$ cat config.mk
export PLATFORM = ihp-sg13g2
export DESIGN_NAME = fifo_access_sched
export DESIGN_NICKNAME = d
export VERILOG_FILES = /design/src/rtl/fifo_access_sched.sv
export SDC_FILE = /design/constraint.sdc
export NUM_CORES = 1
export LEC_CHECK = 0
export ABC_AREA = 1
export BUFFER_PORTS_ARGS = -buffer_cell sg13g2_buf_2
export CELL_PAD_IN_SITES_DETAIL_PLACEMENT = 0
export CELL_PAD_IN_SITES_GLOBAL_PLACEMENT = 1
export CORE_MARGIN = 25
export CORE_UTILIZATION = 35
export DETAILED_ROUTE_END_ITERATION = 8
export PLACE_DENSITY = 0.92
export SKIP_CTS_REPAIR_TIMING = 1
export SLEW_MARGIN = 0
export SYNTH_ARGS = -nofsm -noshare
export SYNTH_HDL_FRONTEND = slang
export SYNTH_SLANG_ARGS = --single-unit
$ cat constraint.sdc
create_clock -name clk -period 3.6 [get_ports clk]
set_clock_uncertainty 0.05 [all_clocks]
set_input_delay 0.36 -clock clk [delete_from_list [all_inputs] [get_ports clk]]
set_output_delay 0.36 -clock clk [all_outputs]
set_load 0.01 [all_outputs]
$ cat src/rtl/fifo_access_sched.sv
// Access scheduler for a 256x9 single-port FIFO store: arbitrates two writers and one
// reader onto one storage operation per cycle, tracks occupancy, sequences pointer clears.
module fifo_access_sched #(
    parameter int DW    = 9,
    parameter int AW    = 8,
    parameter int DEPTH = 256
) (
    input  logic          clk,
    input  logic          rst,
    input  logic          flush,
    input  logic          wr0_req,
    input  logic [DW-1:0] wr0_data,
    output logic          wr0_gnt,
    input  logic          wr1_req,
    input  logic [DW-1:0] wr1_data,
    output logic          wr1_gnt,
    input  logic          rd_req,
    output logic          rd_gnt,
    output logic          rd_valid,
    output logic [DW-1:0] rd_data,
    output logic          fifo_rdptrclr,
    output logic          fifo_wrptrclr,
    output logic          fifo_rden,
    output logic          fifo_wren,
    output logic          fifo_rdinc,
    output logic          fifo_wrinc,
    output logic [DW-1:0] fifo_din,
    input  logic [DW-1:0] fifo_dout,
    output logic [AW:0]   count,
    output logic          full,
    output logic          empty,
    output logic          busy,
    output logic [1:0]    dbg_state
);

    // Handshake: a requester raises req with stable data and holds both until it sees
    // gnt in the same cycle; the transfer happens on the clock edge where req & gnt.
    typedef enum logic [1:0] {
        CLR_RD = 2'd0,
        CLR_WR = 2'd1,
        RUN    = 2'd2
    } state_e;

    localparam logic [AW:0] DEPTH_CNT = (AW+1)'(DEPTH);
    localparam logic [AW:0] ONE_CNT   = (AW+1)'(1);
    localparam logic        PRI_WR    = 1'b0;
    localparam logic        PRI_RD    = 1'b1;

    state_e      state_q, state_d;
    logic [AW:0] count_q, count_d;
    logic        rd_valid_q;
    logic        rw_pri_q, rw_pri_d;
    logic        wr_last_q, wr_last_d;   // 1: writer 1 was granted last
    logic        rd_elig, wr_elig, do_rd, do_wr, pick_wr0;

    assign full      = (count_q == DEPTH_CNT);
    assign empty     = (count_q == '0);
    assign count     = count_q;
    assign busy      = (state_q != RUN);
    assign rd_valid  = rd_valid_q;
    assign rd_data   = fifo_dout;
    assign dbg_state = state_q;

    assign rd_elig  = rd_req & ~empty;
    assign wr_elig  = (wr0_req | wr1_req) & ~full;
    assign pick_wr0 = wr0_req & (~wr1_req | wr_last_q);

    always_comb begin
        state_d       = state_q;
        count_d       = count_q;
        rw_pri_d      = rw_pri_q;
        wr_last_d     = wr_last_q;
        do_rd         = 1'b0;
        do_wr         = 1'b0;
        wr0_gnt       = 1'b0;
        wr1_gnt       = 1'b0;
        rd_gnt        = 1'b0;
        fifo_rdptrclr = 1'b0;
        fifo_wrptrclr = 1'b0;
        case (state_q)
            CLR_RD: begin
                fifo_rdptrclr = 1'b1;
                state_d       = CLR_WR;
            end
            CLR_WR: begin
                fifo_wrptrclr = 1'b1;
                count_d       = '0;
                state_d       = RUN;
            end
            RUN: begin
                if (flush) begin
                    state_d = CLR_RD;
                end else begin
                    do_rd = rd_elig & (~wr_elig | (rw_pri_q == PRI_RD));
                    do_wr = wr_elig & ~do_rd;
                    // Whichever side wins, the other side gets priority next time.
                    if (do_rd || do_wr) begin
                        rw_pri_d = do_rd ? PRI_WR : PRI_RD;
                    end
                    if (do_wr) begin
                        wr0_gnt   = pick_wr0;
                        wr1_gnt   = ~pick_wr0;
                        wr_last_d = ~pick_wr0;
                        count_d   = count_q + ONE_CNT;
                    end else if (do_rd) begin
                        rd_gnt  = 1'b1;
                        count_d = count_q - ONE_CNT;
                    end
                end
            end
            default: state_d = CLR_RD;
        endcase
    end

    assign fifo_wren  = wr0_gnt | wr1_gnt;
    assign fifo_wrinc = fifo_wren;
    assign fifo_rden  = rd_gnt;
    assign fifo_rdinc = fifo_rden;
    assign fifo_din   = wr0_gnt ? wr0_data : wr1_data;

    always_ff @(posedge clk) begin
        if (rst) begin
            state_q    <= CLR_RD;
            count_q    <= '0;
            rd_valid_q <= 1'b0;
            rw_pri_q   <= PRI_WR;
            wr_last_q  <= 1'b1;
        end else begin
            state_q    <= state_d;
            count_q    <= count_d;
            rd_valid_q <= rd_gnt;
            rw_pri_q   <= rw_pri_d;
            wr_last_q  <= wr_last_d;
        end
    end

endmodule

==> results of run 1 <==
per-layer routing:
| layer | wire (microns) | global-route usage | vias up |
|---|---|---|---|
| Metal1 | - | - | 618 |
| Metal2 | 3170 | 0.121 | 454 |
| Metal3 | 1980 | 0.0631 | 16 |
| Metal4 | 35 | 0 | 0 |
| Metal5 | 0 | 0 | - |
state kept, by name, summed over array words and instances, names as in the netlist:
name,cells
rw_pri_q,1
dbg_state,2
rd_valid,1
count,9
wr_last_q,1
stage by stage:
stage               hold WS (ns)  area (sq um)
floorplan                  0.248          2160
global placement           0.237          2580
detailed placement         0.242          2580
CTS                        0.256          2620
global route               0.272          2620
finish                     0.253          2620
power groups by stage:
stage          registers [uW]  logic [uW]  clock network, uW
2_1_floorplan             221        45.6                  0
3_3_place_gp              221        70.0                  0
3_5_place_dp              221        70.9                  0
4_1_cts                   218        71.3               66.2
5_1_grt                   218        78.4               71.6
6_report                  218        70.5               63.9
synthesized netlist by cell type, types with 2 or more instances:
cell / count / share of area
a21oi_2: 3 / 0.021
nor2_1: 14 / 0.049
nand4_1: 2 / 0.011
dfrbpq_1: 14 / 0.33
nor2b_2: 2 / 0.012
nand2b_1: 3 / 0.013
nand2_1: 17 / 0.060
nand2_2: 9 / 0.047
o21ai_1: 10 / 0.044
inv_1: 17 / 0.045
nor2_2: 9 / 0.047
xnor2_1: 5 / 0.035
nand2b_2: 2 / 0.014
mux2_1: 9 / 0.079
nand3_1: 5 / 0.022
a21oi_1: 16 / 0.070
nor3_1: 2 / 0.0088
buf_1: 14 / 0.049
cell type report:
class | instances | share of cell area
Inverter | 19 | 0.0422
Clock buffer | 3 | 0.0166
Tie cell | 14 | 0.0388
Sequential cell | 14 | 0.262
Multi-Input combinational cell | 111 | 0.436
Timing Repair Buffer | 60 | 0.205
final timing paths:
path	start	to	slack [ns]	cells past startpoint
setup / recovery	count[5]	fifo_din[1]	1.31	11
setup reg to reg	count[5]	count[8]	1.67	16
hold / removal	dbg_state[1]	dbg_state[0]	0.25	1
hold reg to reg	dbg_state[1]	dbg_state[0]	0.25	1
cells by family (layout without fill, tap and decap cells):
group,after synthesis,in the layout,synth area share
other cells,1,14,0.00351
buf+inv,34,82,0.114
flops,14,14,0.331
mux,9,9,0.0789
compound gates,29,29,0.135
simple gates,68,68,0.302
xor+xnor,5,5,0.0351
worst max-delay path, cell delays in order (launching register included):
cell and delay (ns):
dfrbpq_1 0.25, nor2_2 0.10, nand2_2 0.09, nor3_2 0.12, nor2b_2 0.06, a21oi_2 0.12
inv_2 0.09, nor2_1 0.18, nand2_1 0.22, buf_1 0.21, mux2_1 0.18, buf_2 0.09
==> impl_results.md, run 1 <==
- Register Area: 686 sq um
- CP required: 3.19 ns
- Crit path kind: reg -> out
- Final wirelength: 5180 microns
- Sequential share of power: 0.618
- Fin. Hold Viols: 0
- Die Width: 127 microns
- Final setup viols: 0
- Main synth FF type: dfrbpq_1
- HP Class: reg -> reg
- Non-Filler Instances: 221
- Startpoint types: flop
- Area Growth Syn to Fin: 26.6%
- Starting Density: 0.378
- Int Pwr: 276 uW
- Routability Congestion: 0.533
- Net Sw Frac: 0.217
- TAP cells: 0
- Share of layout cells above drive strength 1: 0.394
- Clock Power Share: 0.181
- Slew @ Worst Pin: 0.337 ns
- Gr ovfl total: 0
- Final setup margin: 1.31 ns
- N_diodes: 0
- Warnings, synthesis: 1
- Comb pwr share: 0.200
- Rel. slew slack: 0.866
- Post-Syn Area: 2070 sq um
- # placed instances: 218
- First-pass GRT wire length: 7680 microns
- CTS tree: built
- Vias/cell: 4.92
- H-Tree Level Count: 1
- FMAX: 436 MHz
- Most common cell after layout, fill and taps aside: buf_2
- Total Power: 352 uW
- RSZ-0062 raised after global routing: false
- Max Buffers Root-to-Sink: 2
- Clk slew on worst S/H paths: 0.05 ns
- Hpwl dp: 4450 microns
- DRT Pass-1 Iters: 4
- CTS Sinks: 14
- Min Clock Period, post-route: 2.29 ns
- Crit path DAT: 1.88 ns
- DRC viols: 0
- Port buffer count: 56
- Fin. max-slew vios: 0
- GRT Total Usage: 0.0443
- Vias in the first global route: 1082
- Die ar.: 16100 sq um
- Cell Rows: 19
- Post-Syn Instances: 160
- Seq cells post-synth: 14
- Post-route ant nets: 0
- Die height: 127 microns
- Final core utilization: 0.478
- Most frequent cells in the layout: buf_2 (56), inv_1 (17), nand2_1 (17)
- Mean area per synthesized cell: 12.9 sq um
- Initial drt markers: 51
- Fill cell count: 353
- LEAKAGE: 0.188 uW
- Period utilization: 0.637
- Outcome: finished, final reports clean
- Root buffer cell: buf_4
- Setup_tns: 0 ns
- Pwr/cell area: 134 nW/um^2
- Cell variety after synth: 25
- Routed wire per std cell: 23.4 microns
- Worst skew pair latency: 0.18 ns
- CP Capture Type: output pin
- P_sw: 76.4 uW
- Initial antenna violation count: 0
- Multi-input gate area: 1140 sq um
- Max rail drop VDD: 1.59 mV
- Register area share after synthesis: 0.331
- Final net count: 256
- Pin count of the biggest net entering global routing: 9
- Via count: 1088
- Core footprint: 5480 sq um
- Max-fanout violation count: 0
- Top-level I/O count: 75
- Worst-path fanout max: 7
- Cts bufs inserted: 3
- Maxcap violations: 0
- Pre-CTS WS: 1.50 ns
No activity file was read; power rests on OpenSTA's default activity.
==> run 2, diff against run 1 <==
Settings changed: ABC_AREA 1 to 0, CORE_UTILIZATION 35 to 30, PLACE_DENSITY 0.92 to 0.82.
Clock period 3.6 ns to 1.85 ns, I/O delays scaled along.
==> impl_results.md, run 2 <==
- Outcome: finished, final reports clean
- HP Class: in -> reg
- Cell variety after synth: 32
- CP required: 1.62 ns
- Most common cell after layout, fill and taps aside: buf_2
- Sequential share of power: 0.619
- Warnings, synthesis: 1
- Port buffer count: 56
- Most used cell, CP: buf_2
- Cell Rows: 21
- Seq cells post-synth: 14
- Int Pwr: 539 uW
- Starting Density: 0.322
- Via count: 1235
- Final setup margin: 0.0936 ns
- Total Power: 679 uW
- Share of layout cells above drive strength 1: 0.338
- CTS Sinks: 14
- Most frequent cells in the layout: buf_2 (59), tiehi (14), buf_1 (13)
- Synth area leader: dfrbpq_1
- H-Tree Level Count: 1
- Fill cell count: 437
- Worst skew pair latency: 0.18 ns
- Rel. slew slack: 0.861
- # placed instances: 213
- Metal2 WL: 3620 microns
- Max rail drop VDD: 3.45 mV
- Pwr/cell area: 250 nW/um^2
- Hpwl dp: 4930 microns
- TAP cells: 0
- FMAX: 569 MHz
- Top-level I/O count: 75
- Top-count cell post-synth: dfrbpq_1
- Crit path kind: reg -> out
- Final net count: 254
- Hold_ws: 0.143 ns
- Pre-CTS WS: 0.117 ns
- Core footprint: 6630 sq um
- Register area share after synthesis: 0.321
- Area Growth Syn to Fin: 27.2%
- Fin. max-slew vios: 0
- Mean area per synthesized cell: 14.2 sq um
- Crit path DAT: 1.52 ns
- Worst-path fanout max: 7
- Most frequent cells after synthesis: dfrbpq_1 (14), buf_1 (13), nor3_1 (11)
- Initial antenna violation count: 0
- Top-area cell type share of the netlist area: 0.321
- Routability Congestion: 0.491
- Routed wire per std cell: 26.4 microns
- Root buffer cell: buf_4
- Slew @ Worst Pin: 0.348 ns
- Post-Syn Area: 2140 sq um
- Final setup viols: 0
- Routed wl Metal3: 2070 microns
- Post-route ant nets: 0
- Period utilization: 0.949
- Pin count of the biggest net entering global routing: 9
- Die Width: 134 microns
- Main synth FF type: dfrbpq_1
- Gr ovfl total: 0
- Post-Syn Instances: 150
- Metal4 routed WL: 89 microns
- N_diodes: 0
- Clk slew on worst S/H paths: 0.05 ns
- CTS tree: built
- Startpoint types: flop
- Maxcap violations: 0
- Die ar.: 18100 sq um
- DRT Pass-1 Iters: 4
- LEAKAGE: 0.256 uW
- Fin. Hold Viols: 0
- Slowest CP cell: dfrbpq_1
- Clock Power Share: 0.186
- DRC viols: 0
- Die height: 134 microns
- Cts bufs inserted: 3
- Initial drt markers: 55
- Vias in the first global route: 1239
- Non-Filler Instances: 219
- RSZ-0062 raised after global routing: false
- Min Clock Period, post-route: 1.76 ns
- Critical Path Max Stage Delay: 0.24 ns
- Final wirelength: 5780 microns
- Max Buffers Root-to-Sink: 2
- Max reg flops: 9
- Worst-path cell chain: nor4_2 > and2_1 > mux2_2 > nor2_2 > and2_2 > buf_2 > mux2_1 > buf_2
- GRT Total Usage: 0.0422
- Net Sw Frac: 0.206
- Final core utilization: 0.410
- Vias/cell: 5.64
- Synth top area cells: dfrbpq_1 (32%), mux2_1 (8.5%), nor3_1 (4.7%)
- CP Capture Type: output pin
- Comb pwr share: 0.195
- First-pass GRT wire length: 8350 microns
- P_sw: 140 uW
- Max-fanout violation count: 0
## run 2: kinds of logic (layout without fill, tap and decap cells)
logic type / count (synthesis) / in the layout / share of synthesized area
other: 1 / 14 / 0.00340
XOR/XNOR: 2 / 2 / 0.0136
buffers and inverters: 23 / 79 / 0.100
flip-flops: 14 / 14 / 0.321
multiplexers: 12 / 12 / 0.104
AO/OA/AOI/OAI: 25 / 25 / 0.124
AND/OR/NAND/NOR: 73 / 73 / 0.334
## run 2: layout make-up
class,instances,area (sq um),share of cell area
clock buffers,3,43.5,0.0160
repair buffers,72,630,0.232
multi-input cells,112,1230,0.453
flip-flops and latches,14,691,0.254
inverters,4,21.8,0.00801
tie cells,14,102,0.0374
## run 2: critical path: cells and delay by family (launching register included)
family	cells	cell delay, ns
buffers and inverters	2	0.21
flip-flops	1	0.24
multiplexers	2	0.38
AND/OR/NAND/NOR	4	0.52
## run 2: final timing paths
path	startpoint	endpoint	depth (start not counted)	slack, ns
min	rst	count[5]	2	0.14
min reg2reg	dbg_state[0]	dbg_state[0]	1	0.26
max reg2reg	count[5]	count[6]	9	0.31
max	count[5]	fifo_din[1]	8	0.09
## run 2: through the flow
step	cell area, sq um	TNS (ns)
floorplan	2230	0
global placement	2640	0
detailed placement	2640	0
CTS	2690	-0.397
global route	2720	0
finish	2720	0
## run 2: power by group through the flow
stage	combinational, uW	sequential, uW	clock (uW)
after global routing	145	420	143
after global placement	131	426	0
after floorplan	84.2	427	0
after detailed placement	132	426	0
after CTS	132	419	132
final	132	420	126
## run 2: routing by layer
layer,vias to the layer above,global-route usage,part of all wire
Metal3,16,0.0608,0.36
Metal1,658,-,-
Metal5,-,0,0
Metal2,561,0.114,0.63
Metal4,0,0,0.015
==> run 3, diff against run 2 <==
--- a/constraint.sdc
+++ b/constraint.sdc
@@ -4,2 +4,2 @@
 set_output_delay 0.185 -clock clk [all_outputs]
-set_load 0.01 [all_outputs]
+set_load 0.05 [all_outputs]
==> impl_results.md, run 3 (same netlist as run 2, synthesis figures left out) <==
- Worst R2R Start: count[3]
- Final wirelength: 5880 microns
- Sequential share of power: 0.563
- DRC viols: 0
- Outcome: finished, final reports clean
- Most frequent cells in the layout: buf_2 (49), buf_1 (21), tiehi (14)
- Max rail drop VDD: 2.83 mV
- Die height: 134 microns
- Clock Power Share: 0.191
- Startpoint types: flop
- HP Class: in -> reg
- Buffers and inverters on the worst path: 2
- Metal2 WL: 3730 microns
- Via count: 1207
- DRT Pass-1 Iters: 4
- Most used cell, CP: mux2_2
- Pin count of the biggest net entering global routing: 9
- Fin. Hold Viols: 0
- CTS tree: built
- Period utilization: 0.954
- Int Pwr: 553 uW
- Worst skew pair latency: 0.18 ns
- Port buffer count: 56
- Highest metal used: Metal4
- Rel. slew slack: 0.864
- Starting Density: 0.322
- Dpl cell area: 2670 sq um
- CP required: 1.62 ns
- Cts bufs inserted: 3
- Slowest CP cell: dfrbpq_2
- FMAX: 567 MHz
- Top delay family on crit path: simple AND/OR/NAND/NOR gates
- Post-route ant nets: 0
- Routed wl Metal3: 2060 microns
- Metal4 routed WL: 89 microns
- Share of layout cells above drive strength 1: 0.387
- Die ar.: 18100 sq um
- Root buffer cell: buf_4
- CP Capture Point: fifo_din[4]
- Hpwl dp: 4970 microns
- Comb pwr share: 0.246
- Cell Rows: 21
- Initial antenna violation count: 0
- N_diodes: 0
- Min Clock Period, post-route: 1.76 ns
- H-Tree Level Count: 1
- Pwr/cell area: 263 nW/um^2
- RSZ-0062 raised after global routing: false
- Final setup viols: 0
- Top-level I/O count: 75
- Critical Path Max Stage Delay: 0.22 ns
- Initial drt markers: 43
- Max Buffers Root-to-Sink: 2
- Worst-path fanout max: 8
- Vias/cell: 5.36
- Most common cell after layout, fill and taps aside: buf_2
- Fin. max-slew vios: 0
- Gr ovfl total: 0
- Routed wire per std cell: 26.1 microns
- First-pass GRT wire length: 8680 microns
- Crit path DAT: 1.53 ns
- Core footprint: 6630 sq um
- Maxcap violations: 0
- Die Width: 134 microns
- Reg2reg path depth: 7
- CP Capture Type: output pin
- Slew @ Worst Pin: 0.341 ns
- GRT Total Usage: 0.0434
- Worst-path cell chain: nor4_2 > and2_1 > mux2_2 > nor2_2 > and2_2 > buf_8 > mux2_2 > buf_4
- Net Sw Frac: 0.259
- CP Depth: 8
- CTS Sinks: 14
- Max reg flops: 9
- Total Power: 747 uW
- Crit path kind: reg -> out
- Fill cell count: 433
- Area Growth Syn to Fin: 33.2%
- Routability Congestion: 0.515
- Final instance area: 2850 sq um
- Vias in the first global route: 1245
- LEAKAGE: 0.248 uW
- Reg2reg end: count[8]
- Max-fanout violation count: 0
- Clk slew on worst S/H paths: 0.06 ns
- Reg-to-reg slack, setup: 0.37 ns
- TAP cells: 0
- CP Launch Point: count[5]
- Final net count: 259
- P_sw: 194 uW
## run 3: how the worst min path moves through the flow
stage                      start  slack, ns      endpoint  cells past startpoint
global placement    dbg_state[0]       0.22  dbg_state[0]                      1
global route                 rst       0.14  dbg_state[0]                      2
detailed placement  dbg_state[0]       0.22  dbg_state[0]                      1
finish                       rst       0.13  dbg_state[0]                      2
floorplan                    rst       0.24     wr_last_q                      2
CTS                          rst       0.14  dbg_state[0]                      2
## run 3: power by group through the flow
| stage | clock (uW) | sequential [uW] | combinational [uW] |
|---|---|---|---|
| 2_1_floorplan | 0 | 438 | 136 |
| 6_report | 143 | 421 | 184 |
| 3_3_place_gp | 0 | 428 | 177 |
| 3_5_place_dp | 0 | 429 | 178 |
| 5_1_grt | 158 | 422 | 198 |
| 4_1_cts | 144 | 421 | 178 |
## run 3: layer usage
layer | vias to the layer above | track usage
Metal1 | 671 | -
Metal2 | 524 | 0.121
Metal3 | 12 | 0.0598
Metal4 | 0 | 0
Metal5 | - | 0
## run 3: area by class of cell
type	count	area, sq um	area share
Tie cell	14	102	0.0357
Multi-Input combinational cell	112	1260	0.441
Timing Repair Buffer	77	715	0.251
Sequential cell	14	702	0.247
Inverter	4	21.8	0.00765
Clock buffer	4	50.8	0.0178
## run 3: metrics by stage
| stage | setup WS [ns] | std cells | setup TNS (ns) | hold slack [ns] | util |
|---|---|---|---|---|---|
| CTS | -0.0771 | 215 | -0.518 | 0.135 | 0.411 |
| floorplan | -0.153 | 163 | -1.31 | 0.238 | - |
| global route | 0.00138 | 225 | 0 | 0.144 | 0.429 |
| global placement | 0.175 | 211 | 0 | 0.219 | 0.403 |
| detailed placement | 0.135 | 211 | 0 | 0.222 | 0.403 |
| finish | 0.0851 | 225 | 0 | 0.132 | 0.429 |
